===== src/rtl/keypad_pkg.sv =====
// Shared types and constants for the keypad entry controller.
package keypad_pkg;

  localparam int KEY_W = 4;

  localparam logic [KEY_W-1:0] DEFAULT_ENTER_KEY = 4'hF;
  localparam logic [KEY_W-1:0] DEFAULT_CLEAR_KEY = 4'hE;

  // Debouncer FSM states.
  typedef enum logic [1:0] {
    IDLE     = 2'd0,
    PRESS_DB = 2'd1,
    HELD     = 2'd2,
    REL_DB   = 2'd3
  } kp_state_t;

  // What an accepted key press does to the entry buffer.
  typedef enum logic [1:0] {
    ACT_DIGIT = 2'd0,
    ACT_CLEAR = 2'd1,
    ACT_ENTER = 2'd2,
    ACT_NONE  = 2'd3
  } key_action_t;

  // Map a key code onto its buffer action; anything not ENTER/CLEAR is a digit.
  function automatic key_action_t classify_key(input logic [KEY_W-1:0] code,
                                               input logic [KEY_W-1:0] enter_key,
                                               input logic [KEY_W-1:0] clear_key);
    key_action_t act;
    if (code == enter_key) begin
      act = ACT_ENTER;
    end else if (code == clear_key) begin
      act = ACT_CLEAR;
    end else begin
      act = ACT_DIGIT;
    end
    return act;
  endfunction

endpackage


===== src/rtl/keypad_entry_ctrl_if.sv =====
// Committed-number valid/ready port between the keypad controller and its consumer.
interface keypad_entry_ctrl_if #(
  parameter int DIGITS = 4
) ();
  import keypad_pkg::*;

  logic [KEY_W*DIGITS-1:0] num;
  logic                    num_valid;
  logic                    num_ready;

  // Producer side (keypad controller).
  modport master (
    output num,
    output num_valid,
    input  num_ready
  );

  // Consumer side (game/ALU logic).
  modport slave (
    input  num,
    input  num_valid,
    output num_ready
  );

endinterface


===== src/rtl/keypad_debouncer.sv =====
// Synchronises the scanner's key code/qualifier and turns each physical
// press into a single strobe after DEBOUNCE stable cycles.
module keypad_debouncer
  import keypad_pkg::*;
#(
  parameter int DEBOUNCE = 5000
) (
  input  logic             clk,
  input  logic             rst,
  input  logic [KEY_W-1:0] key_value,
  input  logic             key_valid,
  output logic             strobe,
  output logic [KEY_W-1:0] code
);

  localparam int             CNT_W    = (DEBOUNCE > 1) ? $clog2(DEBOUNCE) : 1;
  localparam logic [CNT_W-1:0] CNT_LAST = CNT_W'(DEBOUNCE - 1);

  logic [KEY_W-1:0] kv_meta_r;
  logic [KEY_W-1:0] kv_s;
  logic             kval_meta_r;
  logic             kval_s;

  kp_state_t        state_r;
  logic [CNT_W-1:0] cnt_r;
  logic [KEY_W-1:0] code_r;

  logic             press_ok_s;
  logic             cnt_done_s;

  // Two-flop synchroniser for the scan-domain key code and qualifier.
  always_ff @(posedge clk) begin
    if (rst) begin
      kv_meta_r   <= 4'h0;
      kv_s        <= 4'h0;
      kval_meta_r <= 1'b0;
      kval_s      <= 1'b0;
    end else begin
      kv_meta_r   <= key_value;
      kv_s        <= kv_meta_r;
      kval_meta_r <= key_valid;
      kval_s      <= kval_meta_r;
    end
  end

  // The press stays qualified only while the same key remains held.
  assign press_ok_s = kval_s && (kv_s == code_r);
  assign cnt_done_s = (cnt_r == CNT_LAST);

  // Press/release debounce FSM; a key must be released and re-qualified to repeat.
  always_ff @(posedge clk) begin
    if (rst) begin
      state_r <= IDLE;
      cnt_r   <= '0;
      code_r  <= 4'h0;
    end else begin
      case (state_r)
        IDLE: begin
          if (kval_s) begin
            code_r  <= kv_s;
            cnt_r   <= '0;
            state_r <= PRESS_DB;
          end
        end
        PRESS_DB: begin
          if (!press_ok_s) begin
            state_r <= IDLE;
          end else if (cnt_done_s) begin
            state_r <= HELD;
          end else begin
            cnt_r <= cnt_r + CNT_W'(1);
          end
        end
        HELD: begin
          if (!kval_s) begin
            cnt_r   <= '0;
            state_r <= REL_DB;
          end
        end
        REL_DB: begin
          if (kval_s) begin
            state_r <= HELD;
          end else if (cnt_done_s) begin
            state_r <= IDLE;
          end else begin
            cnt_r <= cnt_r + CNT_W'(1);
          end
        end
        default: begin
          state_r <= IDLE;
          cnt_r   <= '0;
        end
      endcase
    end
  end

  // The strobe marks the PRESS_DB -> HELD cycle itself, decoded purely from
  // flops, so the entry logic acts on it in the same cycle.
  assign strobe = (state_r == PRESS_DB) && press_ok_s && cnt_done_s;
  assign code   = code_r;

endmodule


===== src/rtl/keypad_entry_ctrl.sv =====
// Keypad entry controller: debounced key presses build a hex-digit entry
// that ENTER commits to a valid/ready port and CLEAR empties.
module keypad_entry_ctrl
  import keypad_pkg::*;
#(
  parameter int               DIGITS    = 4,
  parameter int               DEBOUNCE  = 5000,
  parameter logic [KEY_W-1:0] ENTER_KEY = DEFAULT_ENTER_KEY,
  parameter logic [KEY_W-1:0] CLEAR_KEY = DEFAULT_CLEAR_KEY
) (
  input  logic                    clk,
  input  logic                    rst,
  input  logic [KEY_W-1:0]        key_value,
  input  logic                    key_valid,
  output logic [KEY_W*DIGITS-1:0] entry,
  output logic [3:0]              digit_count,
  keypad_entry_ctrl_if.master     num_port,
  output logic                    key_strobe,
  output logic                    err
);

  localparam int         ENTRY_W  = KEY_W * DIGITS;
  localparam logic [3:0] DIGITS_C = 4'(DIGITS);

  logic               strobe_s;
  logic [KEY_W-1:0]   code_s;

  logic [ENTRY_W-1:0] entry_r;
  logic [3:0]         count_r;
  logic [ENTRY_W-1:0] num_r;
  logic               num_valid_r;
  logic               err_r;

  logic [ENTRY_W-1:0] entry_nxt_s;
  logic [3:0]         count_nxt_s;
  logic [ENTRY_W-1:0] num_nxt_s;
  logic               num_valid_nxt_s;
  logic               err_nxt_s;
  logic               accept_s;

  keypad_debouncer #(
    .DEBOUNCE (DEBOUNCE)
  ) u_debouncer (
    .clk       (clk),
    .rst       (rst),
    .key_value (key_value),
    .key_valid (key_valid),
    .strobe    (strobe_s),
    .code      (code_s)
  );

  assign accept_s = num_valid_r && num_port.num_ready;

  // Next-state of the entry buffer and commit port for the current strobe.
  always_comb begin
    entry_nxt_s     = entry_r;
    count_nxt_s     = count_r;
    num_nxt_s       = num_r;
    err_nxt_s       = 1'b0;
    // A consumed number frees the port; a commit below may refill it at once.
    if (accept_s) begin
      num_valid_nxt_s = 1'b0;
    end else begin
      num_valid_nxt_s = num_valid_r;
    end
    if (strobe_s) begin
      case (classify_key(code_s, ENTER_KEY, CLEAR_KEY))
        ACT_DIGIT: begin
          if (count_r < DIGITS_C) begin
            entry_nxt_s = (entry_r << KEY_W) | ENTRY_W'(code_s);
            count_nxt_s = count_r + 4'd1;
          end else begin
            err_nxt_s = 1'b1;
          end
        end
        ACT_CLEAR: begin
          entry_nxt_s = '0;
          count_nxt_s = 4'd0;
        end
        ACT_ENTER: begin
          // Port busy means valid and not being drained in this same cycle.
          if ((count_r == 4'd0) || (num_valid_r && !num_port.num_ready)) begin
            err_nxt_s = 1'b1;
          end else begin
            num_nxt_s       = entry_r;
            num_valid_nxt_s = 1'b1;
            entry_nxt_s     = '0;
            count_nxt_s     = 4'd0;
          end
        end
        default: begin
          err_nxt_s = 1'b0;
        end
      endcase
    end else begin
      err_nxt_s = 1'b0;
    end
  end

  // Register the buffer, commit port and error pulse.
  always_ff @(posedge clk) begin
    if (rst) begin
      entry_r     <= '0;
      count_r     <= 4'd0;
      num_r       <= '0;
      num_valid_r <= 1'b0;
      err_r       <= 1'b0;
    end else begin
      entry_r     <= entry_nxt_s;
      count_r     <= count_nxt_s;
      num_r       <= num_nxt_s;
      num_valid_r <= num_valid_nxt_s;
      err_r       <= err_nxt_s;
    end
  end

  assign entry              = entry_r;
  assign digit_count        = count_r;
  assign num_port.num       = num_r;
  assign num_port.num_valid = num_valid_r;
  assign key_strobe         = strobe_s;
  assign err                = err_r;

endmodule


===== src/flat_wrapper.sv =====
// flat-port wrapper written by rule: the top's interface ports become plain ports
module keypad_entry_ctrl_flat import keypad_pkg::*;
#(
  parameter int               DIGITS    = 4,
  parameter int               DEBOUNCE  = 5000,
  parameter logic [KEY_W-1:0] ENTER_KEY = DEFAULT_ENTER_KEY,
  parameter logic [KEY_W-1:0] CLEAR_KEY = DEFAULT_CLEAR_KEY
)
  (clk, rst, key_value, key_valid, entry, digit_count, key_strobe, err, num_port_num, num_port_num_valid, num_port_num_ready);
  keypad_entry_ctrl_if #(.DIGITS(DIGITS)) num_port_i ();
  input  logic clk;
  input  logic rst;
  input  logic [KEY_W-1:0] key_value;
  input  logic key_valid;
  output logic [KEY_W*DIGITS-1:0] entry;
  output logic [3:0] digit_count;
  output logic key_strobe;
  output logic err;
  output wire logic [$bits(num_port_i.num)-1:0] num_port_num;
  output wire logic [$bits(num_port_i.num_valid)-1:0] num_port_num_valid;
  input wire logic [$bits(num_port_i.num_ready)-1:0] num_port_num_ready;
  assign num_port_num = num_port_i.num;
  assign num_port_num_valid = num_port_i.num_valid;
  assign num_port_i.num_ready = num_port_num_ready;
  keypad_entry_ctrl #(.DIGITS(DIGITS), .DEBOUNCE(DEBOUNCE), .ENTER_KEY(ENTER_KEY), .CLEAR_KEY(CLEAR_KEY)) u_core (.clk(clk), .rst(rst), .key_value(key_value), .key_valid(key_valid), .entry(entry), .digit_count(digit_count), .num_port(num_port_i), .key_strobe(key_strobe), .err(err));
endmodule

===== config.mk =====
export PLATFORM = ihp-sg13g2
export DESIGN_NAME = keypad_entry_ctrl_flat
export DESIGN_NICKNAME = d
export VERILOG_FILES = /design/src/rtl/keypad_pkg.sv /design/src/rtl/keypad_entry_ctrl_if.sv /design/src/rtl/keypad_debouncer.sv /design/src/rtl/keypad_entry_ctrl.sv /design/src/flat_wrapper.sv
export SDC_FILE = /design/constraint.sdc
export NUM_CORES = 1
export LEC_CHECK = 0
export BUFFER_PORTS_ARGS = -buffer_cell sg13g2_buf_2
export CAP_MARGIN = 10
export CORE_MARGIN = 25
export CORE_UTILIZATION = 30
export DETAILED_ROUTE_END_ITERATION = 12
export GPL_TIMING_DRIVEN = 0
export SLEW_MARGIN = 20
export SYNTH_ARGS = -nofsm -noshare
export SYNTH_HDL_FRONTEND = slang
export SYNTH_SLANG_ARGS = --single-unit

===== constraint.sdc =====
create_clock -name clk -period 1.3 [get_ports clk]
set_input_delay 0.065 -clock clk [delete_from_list [all_inputs] [get_ports clk]]
set_output_delay 0.065 -clock clk [all_outputs]
set_load 0.03 [all_outputs]

# Yosys cells after proc, flatten, opt, wreduce, memory -nomap -nowiden
# Cells that the tools add are included.
[totals]
ff_bits = 67
output_inout_bits = 39
elab_cells = 81
[classes]
n_addsub = 2
order_cmp = 1
n_eq_ne = 17
mux = 29
n_bitwise = 3
n_reduce_logical = 17
[ops]
columns = ["op", "count"]
rows = [
  ["two-way mux 13 bit", 5],
  ["one-hot mux 13 bit (4 select lines)", 1],
  ["one-hot mux 16 bit (3 select lines)", 1],
  ["two-way mux 16 bit", 2],
  ["two-way mux 2 bit", 8],
  ["bitwise OR 16 x 4 -> 16 bit", 1],
  ["adder 13 x 1 -> 13 bit (second input constant)", 1],
  ["equality test 13 bit (second input constant)", 1],
  ["one-hot mux 4 bit (3 select lines)", 1],
  ["AND reduction 4 bit", 3],
  ["!= test 2 bit (second input constant)", 5],
  ["equality test 4 bit (second input constant)", 2],
  ["two-way mux 4 bit", 2],
  ["one-hot mux 2 bit (4 select lines)", 1],
  ["two-way mux 1 bit", 7],
  ["equality test 2 bit (second input constant)", 3],
  ["!= test 3 bit (second input constant)", 2],
  ["logical AND 1 bit", 5],
  ["adder 4 x 1 -> 4 bit (second input constant)", 1],
  ["equality test 2 x 1 -> 1 bit (second input constant)", 2],
  ["equality test 4 bit", 1],
  ["logical NOT 2 bit", 2],
  ["logical NOT 4 bit", 1],
  ["less-than comparator 4 x 3 -> 1 bit (second input constant)", 1],
  ["other kinds (9)", 10],
]

# Depth between registers and ports, before layout
# Gate-level depths: netlist of the first run.
[depth]
word_depth = 8
ltp_mapped = 10

# Modules after synthesis
# From an unflattened synthesis of the first run, not the netlist that was laid out.
[unflattened]
hier_cells = 333
hier_area_um2 = 5884.1
[modules_own_cells]
columns = ["module", "n_inst", "cells_per_inst", "area_each_um2", "seq_area_each_um2"]
rows = [
  ["keypad_entry_ctrl", 1, 187, 3267.7, 1861.6],
  ["keypad_debouncer", 1, 146, 2616.4, 1420.7],
]

# Least setup slack after synthesis of the first run
# OpenSTA, ideal clock, no wires.
[synth_timing]
path_type = "reg2reg"
from = "register u_core.u_debouncer.code_r[1] (netlist: u_core.u_debouncer.code[1])"
to = "register u_core.entry_r[4] (netlist: u_core.entry[4])"
setup_time_ns = 0.126
arrival_time_ns = 1.116
required_time_ns = 1.174
slack_ns = 0.057
stages_incl_launch_ff = 10
n_path_buf = 3
period_less_slack_ns = 1.243
cell_sequence = "dfrbpq_1 > xnor2_1 > and3_2 > and4_1 > buf_8 > and2_2 > buf_8 > buf_16 > nand3_1 > a21oi_1"
[synth_via]
elab_chain_len = 7
word_cells_on_any_way = 17
cone_classes = "eq/ne (7); mux (4); reduce/logical (6)"
[synth_rtl]
columns = ["item", "line_no", "rtl"]
rows = [
  ["from (decl)", "keypad_debouncer.sv:26", "logic [KEY_W-1:0] code_r;"],
  ["from (signal assigned)", "keypad_debouncer.sv:60", "code_r <= kv_s;"],
  ["equality test 4 bit", "keypad_pkg.sv:32", "end else if (code == clear_key) begin"],
  ["two-way mux 1 bit", "keypad_pkg.sv:32", ""],
  ["two-way mux 2 bit", "keypad_pkg.sv:30", "if (code == enter_key) begin"],
  ["two-way mux 2 bit", "keypad_entry_ctrl.sv:66", "if (strobe_s) begin"],
  ["equality test 2 bit, or another cell as far along", "keypad_entry_ctrl.sv:67", "case (classify_key(code_s, ENTER_KEY, CLEAR_KEY))"],
  ["!= test 2 bit (no line), or another cell as far along", "-", ""],
  ["AND reduction 4 bit (no line)", "-", ""],
  ["to (signal assigned)", "keypad_entry_ctrl.sv:109", "entry_r <= entry_nxt_s;"],
  ["to (decl)", "keypad_entry_ctrl.sv:28", "logic [ENTRY_W-1:0] entry_r;"],
]
# Parallel ways exist; a longest one is shown, timed or not. The select of a mux whose other input is x is not followed.
# A chain may end at the register's enable or synchronous reset.

# Worst setup path in the final report of the first run
[layout_timing]
from = "register u_core.u_debouncer.code_r[1] (netlist: u_core.u_debouncer.code[1])"
to = "register u_core.entry_r[13] (netlist: u_core.entry[13])"
# Same word-level chain as after synthesis.

==> summary.txt, run 1 <==
Run status
  • Status: finished with violations
  • Failing checks: fanout limit, setup timing

Critical path
  • Critical path origin: u_core.u_debouncer.code[1]$_SDFFE_PP0P_
  • CP Max Fanout: 4
  • CP cell instances: xnor2_1 -> and3_2 -> and4_1 -> buf_8 -> and2_2 -> buf_16 -> buf_16 -> buf_2 -> nand3_1 -> a21oi_1
  • Worst setup SP type: flop
  • RR Startpoint: u_core.u_debouncer.code[1]$_SDFFE_PP0P_
  • CP peak stage delay: ~0.2 ns
  • WS Path Type: reg -> reg
  • Critical path's top delay family: simple AND/OR/NAND/NOR gates
  • Crit path required time: ~1.5 ns
  • Flop2flop setup slack: -0.06 ns
  • Critical Path AT: 1.56 ns
  • Crit path capture type: flop
  • CP endpoint: u_core.entry[13]$_SDFFE_PP0P_
  • CP Buf/Inv Count: 4
  • Crit-path most repeated cell: buf_16
  • Stages on worst setup path: 10
  • R2r endpoint: u_core.entry[13]$_SDFFE_PP0P_
  • R2R cell count: 10
  • Slowest-stage cell, CP: dfrbpq_2

Place
  • GPL Wtd Cong: 0.5101
  • DP Area: about 6800 um2
  • Dpl hpwl: about 8000 um
  • Number of port buffers: 46

Routing
  • Routed Antenna Nets: 0
  • Metal2 wire length: about 6300 um
  • Metal4 routed WL: ~250 um
  • Initial DRT Pass Iterations: 4
  • WL Metal3: between 4000 and 5000 um
  • Final wirelength: between 10000 and 15000 um
  • Drt wl/cell: ~22 um
  • Post-DR vias/cell: between 5 and 6
  • Vias: about 2700
  • DR DRC count: 0
  • Initial DRC Count: about 140

Global routing
  • Global route overflow: 0
  • Global-route usage over all layers: 0.04403
  • Initial antenna violation count: 0
  • Vias in the first global route: about 2700
  • First-pass GRT wire length: 17830 um
  • Pin count of the biggest net entering global routing: 17

Pwr
  • Pwr/cell area: 552.6 nW/um2
  • Peak VDD IR: between 0.006 and 0.007 V
  • P_leak: ~0.72 uW

Timing
  • Measured slew at the worst slew-check pin: 0.2661 ns
  • Clock Skews: about 0.0045 ns
  • # setup viols final: 27
  • Hold WS: around 0.26 ns
  • Tmin final: between 1 and 1.5 ns
  • Slew headroom: 0.8939
  • Post-route setup slack: -0.05684 ns
  • Period utilisation layout: 1.044
  • Final hold vios: 0
  • Sum Neg Setup Slack: -0.5976 ns
  • FMAX: about 740 MHz
  • Max-fanout violation count: 1
  • Final-report max-slew violation count: 0
  • RSZ-0062 raised after global routing: yes

Synthesis
  • Post-Synthesis Cells: ~330
  • Post-synthesis sequential area ratio: 0.5712
  • Yosys cell types: 37
  • Yosys warns: 1
  • Post-synth top flop: dfrbpq_1
  • Synth Register Bits: 67
  • Syn_area_per_cell: between 15 and 20 um2
  • Netlist Area Pre-Place: 5746 um2

Clocking
  • Worst-path clk slew: ~0.030 ns
  • CTS tree: built
  • Clock Latency Late Sink: roughly 0.33 ns
  • CTS Buffer Depth: 2
  • CTS sink cnt: 67
  • CTS root buffer: buf_4
  • H-Tree Depth: 4
  • CTS buffer count: 17

Layout
  • Ant. Diodes: 0
  • Final Instance Area: 8083 um2
  • NumNets Final: 515
  • Layout area overhead: 40.67%
  • Fill count: about 1100
  • Layout cell share with drive strength beyond 1: 0.3089

Floorplan
  • DIE AREA: ~35000 um2
  • Die Y: approximately 190 um
  • Die width: ~190 um
  • Initial Utilization: 0.3065
  • IO Pins: 47
  • Total core area: 18750 um2
  • TAP cells: 0
  • Rows: 36

Job
  • Number of max-cap violations: 0

Worst hold path
  • HP Class: reg -> reg
-- cell families after synthesis --
kind of cell | after synthesis | share of synthesized area
compound gates | 51 | 0.08398
other cells | 1 | 0.001263
xor+xnor | 15 | 0.03789
simple gates | 165 | 0.2526
flops | 67 | 0.5712
buf+inv | 27 | 0.05305
-- final cells by class --
cell class	instances	area (um2)	area share
buffer	17	239.5	0.02963
clock buffer	17	391.9	0.04848
clock inverter	13	70.76	0.008754
inverter	8	45.36	0.005612
multi-input combinational	231	2404	0.2974
sequential	67	3309	0.4094
tie	67	486.3	0.06016
timing repair buffer	98	1136	0.1405
-- Yosys cell counts (3+ instances only) --
cell / n / area share
dfrbpq_1: 67 / 0.57
nand2_1: 59 / 0.075
a21oi_1: 43 / 0.068
nand3_1: 22 / 0.035
nor2_1: 17 / 0.021
nor2b_1: 17 / 0.027
xnor2_1: 12 / 0.030
nand2b_1: 11 / 0.017
nor4_1: 10 / 0.019
buf_1: 9 / 0.011
inv_1: 8 / 0.0076
buf_8: 4 / 0.016
nand4_1: 4 / 0.0076
nor3_1: 4 / 0.0063
a21o_1: 3 / 0.0066
and2_1: 3 / 0.0047
buf_2: 3 / 0.0047
xor2_1: 3 / 0.0076
-- metal layers --
layer   global-route usage  vias up  share of wire
Metal1                   -     1461              -
Metal2              0.1149     1168           0.56
Metal3             0.06655       45           0.42
Metal4                   0        4          0.022
Metal5                   0        -        0.00089
-- worst reg2reg max path, delay by kind of cell (launching register included) --
kind	cells	stage delay [ns]
XOR/XNOR	1	0.09
buffers and inverters	4	0.30
flip-flops	1	0.20
AO/OA/AOI/OAI	1	0.08
AND/OR/NAND/NOR	4	0.56
-- flip-flops by register name, summed over array words and instances (netlist names) --
signal,cells
u_core.entry,16
u_core.num_port.num,16
u_core.u_debouncer.cnt_r,13
u_core.digit_count,4
u_core.u_debouncer.code,4
u_core.u_debouncer.kv_meta_r,4
u_core.u_debouncer.kv_s,4
u_core.u_debouncer.state_r,2
u_core.err,1
u_core.num_port.num_valid,1
u_core.u_debouncer.kval_meta_r,1
u_core.u_debouncer.kval_s,1
-- cell usage in the layout, fill, tap and decap left out, drive strengths merged, types with 12 or more instances in the layout --
cell type,instances
buf,125
nand3,22
tiehi,67
dfrbpq,67
nand2,61
inv,21
a21oi,43
nor2b,18
xnor2,12
nor2,18
-- power by group --
part / internal (uW) / switching, uW
logic: 41.0 / 61.2
registers: 2810 / 4.66
clock network: 956 / 596
total: 3800 / 662
-- worst min path at each step --
stage	startpoint	endpoint	slack (ns)	cells after the start
after floorplan	key_value[0]	u_core.u_debouncer.kv_meta_r[0]$_SDFF_PP0_	0.16	1
after global placement	key_value[1]	u_core.u_debouncer.kv_meta_r[1]$_SDFF_PP0_	0.22	2
after detailed placement	key_value[0]	u_core.u_debouncer.kv_meta_r[0]$_SDFF_PP0_	0.22	2
after CTS	key_value[2]	u_core.u_debouncer.kv_meta_r[2]$_SDFF_PP0_	0.24	3
after global routing	key_value[2]	u_core.u_debouncer.kv_meta_r[2]$_SDFF_PP0_	0.22	3
final	u_core.u_debouncer.kval_meta_r$_SDFF_PP0_	u_core.u_debouncer.kval_s$_SDFF_PP0_	0.26	1
-- per-stage QoR --
step,instances,power (uW),util,setup slack [ns]
floorplan,392,2893,-,0.05748
global placement,438,2913,0.3543,-0.06438
detailed placement,454,2920,0.3605,-0.5452
CTS,511,4494,0.4115,-0.05032
global route,518,4609,0.4312,-0.1508
finish,518,4467,0.4312,-0.05684
-- what timing repair did --
action,4_1_cts,5_1_grt
setup buffers,21,9
resized for setup,40,59
endpoints found under the hold margin,11,0
endpoints found under the setup margin,43,52
hold buffers,7,0
pin swaps,25,35
Note: power is estimated with default switching activity, not from simulation.
==> run 2: changes to the inputs <==
CORE_UTILIZATION = 50   (was 30)
PLACE_DENSITY = 0.76   (was default)
==> run 2 against run 1 <==
Net effect: the flow still finishes with violations (fanout limit, setup timing); sequential share of layout area is 0.66 points lower; power increased by 0.13%; sequential cell count is the same; sequential power is essentially flat; critical path depth stayed put; cell count rose by 0.77%; clock-buffer cell count did not move; cell area is 1.6% higher; global-route usage up 2.4 points; clock skew about the same; register-to-register slack worse by 0.05 ns; worst setup slack lost 0.050 ns.
==> summary.txt, run 2 (same netlist as run 1, synthesis figures left out) <==
Critical path
  • Flop2flop setup slack: -0.11 ns (-0.05 ns)
  • R2R cell count: 10 (unchanged)
  • Crit path capture type: flop
  • CP peak stage delay: 0.20 ns (about the same)
  • CP cell instances: or3_1 -> nor4_2 -> and4_1 -> buf_8 -> and2_2 -> buf_16 -> buf_16 -> buf_16 -> nand3_1 -> a21oi_1
  • Worst setup SP type: flop
  • WS Path Type: reg -> reg
  • Critical path's top delay family: simple AND/OR/NAND/NOR gates
  • CP Max Fanout: 8 (+4)
  • Critical Path AT: 1.61 ns (+0.05 ns)
  • Stages on worst setup path: 10 (unchanged)
  • CP endpoint: u_core.entry[15]$_SDFFE_PP0P_
  • Slowest-stage cell, CP: dfrbpq_2
  • R2r endpoint: u_core.entry[15]$_SDFFE_PP0P_
  • Crit-path most repeated cell: buf_16
  • Crit path required time: 1.51 ns (about the same)
  • Critical path origin: u_core.u_debouncer.cnt_r[10]$_SDFFE_PP0P_
  • CP Buf/Inv Count: 4 (unchanged)
  • RR Startpoint: u_core.u_debouncer.cnt_r[10]$_SDFFE_PP0P_

Global routing
  • First-pass GRT wire length: 18550 um (+4.1%)
  • Initial antenna violation count: 0 (unchanged)
  • Global route overflow: 0 (unchanged)
  • Pin count of the biggest net entering global routing: 17 (unchanged)
  • Global-route usage over all layers: 0.06850 (+0.02447)
  • Vias in the first global route: 2817 (+4.1%)

Layout
  • Storage cell area: 3308 um2 (about the same)
  • Layout area overhead: 42.91%
  • Util after Layout: 0.7551 (+0.3239)
  • NumNets Final: 519 (+0.78%)
  • Leading cell type in the layout, fill and taps excluded: tiehi
  • Most frequent cells in the layout: tiehi, dfrbpq_1, buf_2
  • Final non-filler cell total: 522 (+0.77%)
  • Area of the multi-input gates: 2417 um2 (+0.53%)
  • Fill count: 429 (-62%)
  • Ant. Diodes: 0 (unchanged)
  • Layout cell share with drive strength beyond 1: 0.3008 (-0.008114)

Routing
  • Routed Antenna Nets: 0 (unchanged)
  • Initial DRT Pass Iterations: 4 (unchanged)
  • Vias: 2787 (+4.1%)
  • WL Metal3: 4899 um (+3.4%)
  • Drt wl/cell: 23.59 um (+8.4%)
  • Metal2 wire length: 6995 um (+12%)
  • DR DRC count: 0 (unchanged)
  • Final wirelength: 12310 um (+9.3%)
  • Metal4 routed WL: 417 um (+68%)
  • Initial DRC Count: 195 (+35%)
  • Post-DR vias/cell: 5.339 (+3.3%)

Timing
  • Final hold vios: 0 (unchanged)
  • FMAX: 710.6 MHz (-3.6%)
  • Clock Skews: 0.004966 ns (+0.0004842 ns)
  • Measured slew at the worst slew-check pin: 0.2758 ns (+0.009728 ns)
  • Sum Neg Setup Slack: -1.569 ns (-0.9719 ns)
  • Final-report max-slew violation count: 0 (unchanged)
  • Slew headroom: 0.8900 (-0.003880)
  • Max-fanout violation count: 1 (unchanged)
  • Post-route setup slack: -0.1073 ns (-0.05044 ns)
  • Tmin final: 1.407 ns (+0.05044 ns)
  • RSZ-0062 raised after global routing: yes
  • # setup viols final: 30 (+11%)
  • Period utilisation layout: 1.083 (+0.03880)

Clocking
  • Clock Latency Late Sink: 0.33 ns (about the same)
  • H-Tree Depth: 4 (unchanged)
  • Worst-path clk slew: 0.03 ns (about the same)
  • CTS sink cnt: 67 (unchanged)
  • CTS root buffer: buf_4
  • CTS Buffer Depth: 2 (unchanged)
  • CTS tree: built
  • CTS buffer count: 17 (unchanged)

Place
  • GPL Wtd Cong: 0.5110 (+0.18%)
  • Dpl hpwl: 8227 um (+0.12%)
  • Placed instance count: 454 (unchanged)
  • Number of port buffers: 46 (unchanged)

Floorplan
  • DIE AREA: 24710 um2 (-30%)
  • Die Y: 157.2 um (-17%)
  • Initial Utilization: 0.5284 (+0.2218)
  • Rows: 27 (-25%)
  • Total core area: 10880 um2 (-42%)
  • TAP cells: 0 (unchanged)
  • IO Pins: 47 (unchanged)
  • Die width: 157.2 um (-17%)

Pwr
  • Pwr/cell area: 544.7 nW/um2 (-1.4%)
  • Peak VDD IR: 0.007122 V (+8.4%)
  • P_leak: 0.2360 uW (-67%)

Run status
  • Failing checks: fanout limit, setup timing
  • Status: finished with violations

Worst hold path
  • Hold Path Cell Cnt: 3 (+2)
  • HP Class: in -> reg

Job
  • Number of max-cap violations: 0 (unchanged)
run 2: worst register-to-register path: cells and delay by family, from the launching register on:
family          cells  stage delay (ns)
compound gates      1             0.10
flops               1             0.20
buf+inv             4             0.32
simple gates        5             0.66
run 2: worst min-delay path by stage:
stage,slack (ns),endpoint,from
2_1_floorplan,0.16,u_core.u_debouncer.kv_meta_r[0]$_SDFF_PP0_,key_value[0]
5_1_grt,0.24,u_core.u_debouncer.kv_meta_r[3]$_SDFF_PP0_,key_value[3]
3_5_place_dp,0.22,u_core.u_debouncer.kv_meta_r[2]$_SDFF_PP0_,key_value[2]
6_report,0.26,u_core.u_debouncer.kv_meta_r[1]$_SDFF_PP0_,key_value[1]
4_1_cts,0.24,u_core.u_debouncer.kv_meta_r[2]$_SDFF_PP0_,key_value[2]
3_3_place_gp,0.22,u_core.u_debouncer.kv_meta_r[1]$_SDFF_PP0_,key_value[1]
run 2: routing by layer:
layer,part of all wire,up-vias,track usage
Metal4,0.034,0,0.003368
Metal2,0.57,1247,0.1813
Metal3,0.40,73,0.09911
Metal1,-,1467,-
Metal5,0,-,0
run 2: cell type report:
| type | instances | share of cell area |
|---|---|---|
| flip-flops and latches | 67 | 0.4028 |
| multi-input cells | 231 | 0.2943 |
| repair buffers | 101 | 0.1474 |
| tie cells | 67 | 0.05921 |
| clock buffers | 17 | 0.04772 |
| plain buffers | 18 | 0.03469 |
| clock inverters | 13 | 0.008617 |
| inverters | 8 | 0.005303 |
run 2: what timing repair did:
| item | 4_1_cts | 5_1_grt |
|---|---|---|
| hold buffers | 7 | 0 |
| setup buffers | 27 | 12 |
| gates resized for setup | 69 | 30 |
| pin swaps | 44 | 28 |
| endpoints found under the setup margin | 39 | 53 |
| hold endpoints to repair | 11 | 0 |
run 2: report_power, final:
part / total [uW] / internal, uW / switching [uW]
Clock: 1550 / 956 / 598
Combinational: 107 / 41.7 / 65.0
Sequential: 2810 / 2810 / 5.02
Total: 4470 / 3800 / 668
run 2: through the flow:
stage                     hold slack (ns)  power (uW)  cell area [um2]  setup WS, ns
after CTS                          0.2437        4491             7962       -0.1028
final                              0.2576        4473             8212       -0.1073
after detailed placement           0.2207        2919             6759       -0.5493
after global routing               0.2416        4612             8212       -0.1662
after floorplan                    0.1551        2893             6225       0.05748
after global placement             0.2184        2911             6643      -0.06519
==> run 3: changes to the inputs <==
CELL_PAD_IN_SITES_DETAIL_PLACEMENT = 1   (was default)
CELL_PAD_IN_SITES_GLOBAL_PLACEMENT = 1   (was default)
CORE_UTILIZATION = 41   (was 50)
GPL_TIMING_DRIVEN = default   (was 0)
PLACE_DENSITY = default   (was 0.76)
PLACE_DENSITY_LB_ADDON = 0.1   (was default)
==> run 3 against run 2 <==
Net effect: the run still ends with fanout limit, setup timing unresolved; first-iteration DRC count decreased by 32%; worst setup slack improved by 0.099 ns; clock power about the same; sequential power about the same; clock-buffer cell count unchanged; die area increased by 15%; combinational power decreased by 12%; register-to-register slack improved by 0.099 ns; sequential share of layout area increased by 2.4 points; via count decreased by 6.1%; sequential cell count unchanged; largest power group unchanged; non-clock buffer count decreased by 11.
==> summary.txt, run 3 (same netlist as run 1, synthesis figures left out) <==
Timing
  • Max-fanout violation count: 1 (unchanged)
  • Final-report max-slew violation count: 0 (unchanged)
  • Final hold vios: 0 (unchanged)
  • # setup viols final: 2 (-93%)
  • Period utilisation layout: 1.006 (-0.07640)
  • RSZ-0062 raised after global routing: yes
  • Clock Skews: 0.008195 ns (+0.003229 ns)
  • FMAX: 764.5 MHz (+7.6%)
  • Post-route setup slack: -0.007961 ns (+0.09932 ns)
  • Tmin final: 1.308 ns (-0.09932 ns)
  • Measured slew at the worst slew-check pin: 0.2688 ns (-0.007027 ns)
  • Slew headroom: 0.8928 (+0.002803)

Routing
  • Final wirelength: 11710 um (-4.9%)
  • Post-DR vias/cell: 5.123 (-4.0%)
  • WL Metal3: 5143 um (+5.0%)
  • Metal2 wire length: 6514 um (-6.9%)
  • Initial DRC Count: 132 (-32%)
  • Initial DRT Pass Iterations: 6 (+2)
  • Routed Antenna Nets: 0 (unchanged)
  • Max layer used: Metal4
  • Drt wl/cell: 22.91 um (-2.9%)
  • DR DRC count: 0 (unchanged)
  • Metal4 routed WL: 47 um (-89%)
  • Vias: 2618 (-6.1%)

Pwr
  • Peak VDD IR: 0.007063 V (-0.83%)
  • Design Power: 4472 uW (about the same)
  • P_leak: 0.3418 uW (+45%)
  • Pwr/cell area: 581.0 nW/um2 (+6.7%)

Job
  • Number of max-cap violations: 0 (unchanged)

Worst hold path
  • Hold Path Cell Cnt: 3 (unchanged)
  • HP Class: in -> reg
  • Hold_sp: rst
  • Worst Hold End: u_core.num_port.num[8]$_SDFFE_PP0P_

Critical path
  • Crit path required time: 1.51 ns (about the same)
  • Crit path capture type: flop
  • CP Max Fanout: 8 (unchanged)
  • Flop2flop setup slack: -0.008 ns (+0.10 ns)
  • R2r endpoint: u_core.entry[4]$_SDFFE_PP0P_
  • RR Startpoint: u_core.u_debouncer.cnt_r[10]$_SDFFE_PP0P_
  • Worst setup SP type: flop
  • R2R cell count: 7 (-3)
  • Critical Path AT: 1.51 ns (-0.10 ns)
  • WS Path Type: reg -> reg
  • Critical path origin: u_core.u_debouncer.cnt_r[10]$_SDFFE_PP0P_

Clocking
  • CTS sink cnt: 67 (unchanged)
  • CTS tree: built
  • Clock Latency Late Sink: 0.34 ns (about the same)
  • Worst-path clk slew: 0.03 ns (about the same)
  • CTS buffer count: 17 (unchanged)
  • H-Tree Depth: 4 (unchanged)
  • CTS Buffer Depth: 2 (unchanged)
  • CTS root buffer: buf_4

Layout
  • NumNets Final: 508 (-2.1%)
  • Final non-filler cell total: 511 (-2.1%)
  • Layout area overhead: 33.94%
  • Fill count: 894 (+110%)
  • Most frequent cells in the layout: tiehi, dfrbpq_1, buf_2
  • Layout cell share with drive strength beyond 1: 0.2505 (-0.05028)
  • Ant. Diodes: 0 (unchanged)
  • Leading cell type in the layout, fill and taps excluded: tiehi

Global routing
  • First-pass GRT wire length: 18350 um (-1.1%)
  • Pin count of the biggest net entering global routing: 17 (unchanged)
  • Global route overflow: 0 (unchanged)
  • Initial antenna violation count: 0 (unchanged)
  • Global-route usage over all layers: 0.05700 (-0.01150)
  • Vias in the first global route: 2904 (+3.1%)

Place
  • Placed instance count: 469 (+3.3%)
  • Number of port buffers: 46 (unchanged)
  • GPL Wtd Cong: 0.5055 (-1.1%)
  • Dpl hpwl: 8646 um (+5.1%)

Floorplan
  • Die width: 168.4 um (+7.1%)
  • Initial Utilization: 0.4309 (-0.09748)
  • DIE AREA: 28350 um2 (+15%)
  • Total core area: 13340 um2 (+23%)
  • IO Pins: 47 (unchanged)
  • Die Y: 168.4 um (+7.1%)
  • TAP cells: 0 (unchanged)
  • Rows: 30 (+11%)

Run status
  • Failing checks: fanout limit, setup timing
  • Status: finished with violations
==> run 3: worst max-delay path, cell delays in order, from the launching register on <==
cell and delay (ns):
dfrbpq_2 0.19, or3_1 0.15, nor4_2 0.14, and4_2 0.24, and2_2 0.17, buf_1 0.10, nand3_1 0.09, a21oi_1 0.10
==> run 3: worst max-delay path by stage <==
stage / to / slack, ns / depth (start not counted)
6_report: u_core.entry[4]$_SDFFE_PP0P_ / -0.008 / 7
5_1_grt: key_strobe / -0.10 / 5
4_1_cts: u_core.num_port.num[13]$_SDFFE_PP0P_ / -0.002 / 7
3_5_place_dp: u_core.num_port.num[10]$_SDFFE_PP0P_ / -0.0004 / 7
3_3_place_gp: u_core.entry[3]$_SDFFE_PP0P_ / 0.04 / 7
2_1_floorplan: u_core.entry[4]$_SDFFE_PP0P_ / 0.06 / 9
==> run 3: power by group <==
| part | switching [uW] | internal (uW) |
|---|---|---|
| combinational | 57.6 | 36.2 |
| clock | 612 | 958 |
| sequential | 4.26 | 2800 |
==> run 3: layout make-up <==
class	instances	area, um2	share of cell area
Tie cell	67	486.3	0.06318
Clock inverter	13	70.76	0.009194
Sequential cell	67	3288	0.4272
Clock buffer	17	391.9	0.05092
Inverter	8	45.36	0.005893
Multi-Input combinational cell	231	2337	0.3036
Timing Repair Buffer	108	1078	0.1400
==> run 3: routing by layer <==
metal,up-vias,GRT usage
Metal5,-,0
Metal4,0,0
Metal3,9,0.09212
Metal2,1164,0.1412
Metal1,1445,-
==> run 3: metrics by stage <==
step                      setup TNS, ns  setup WS (ns)  hold slack (ns)  utilization  instance area (um2)
after CTS                     -0.001764      -0.001764          0.03062       0.5551                 7403
after floorplan                       0        0.05748           0.1551            -                 6225
after detailed placement     -0.0003543     -0.0003543           0.2200       0.5101                 6802
final                         -0.008076      -0.007961          0.06084       0.5771                 7697
after global placement                0        0.03541           0.2187       0.5101                 6802
after global routing             -1.848        -0.1032          0.05163       0.5771                 7697
==> run 3: repair_timing <==
action	CTS	global route
hold buffers	6	0
endpoints found under the setup margin	4	41
hold endpoints to repair	6	0
pin swaps	5	28
resized for setup	4	50
setup buffers	1	5
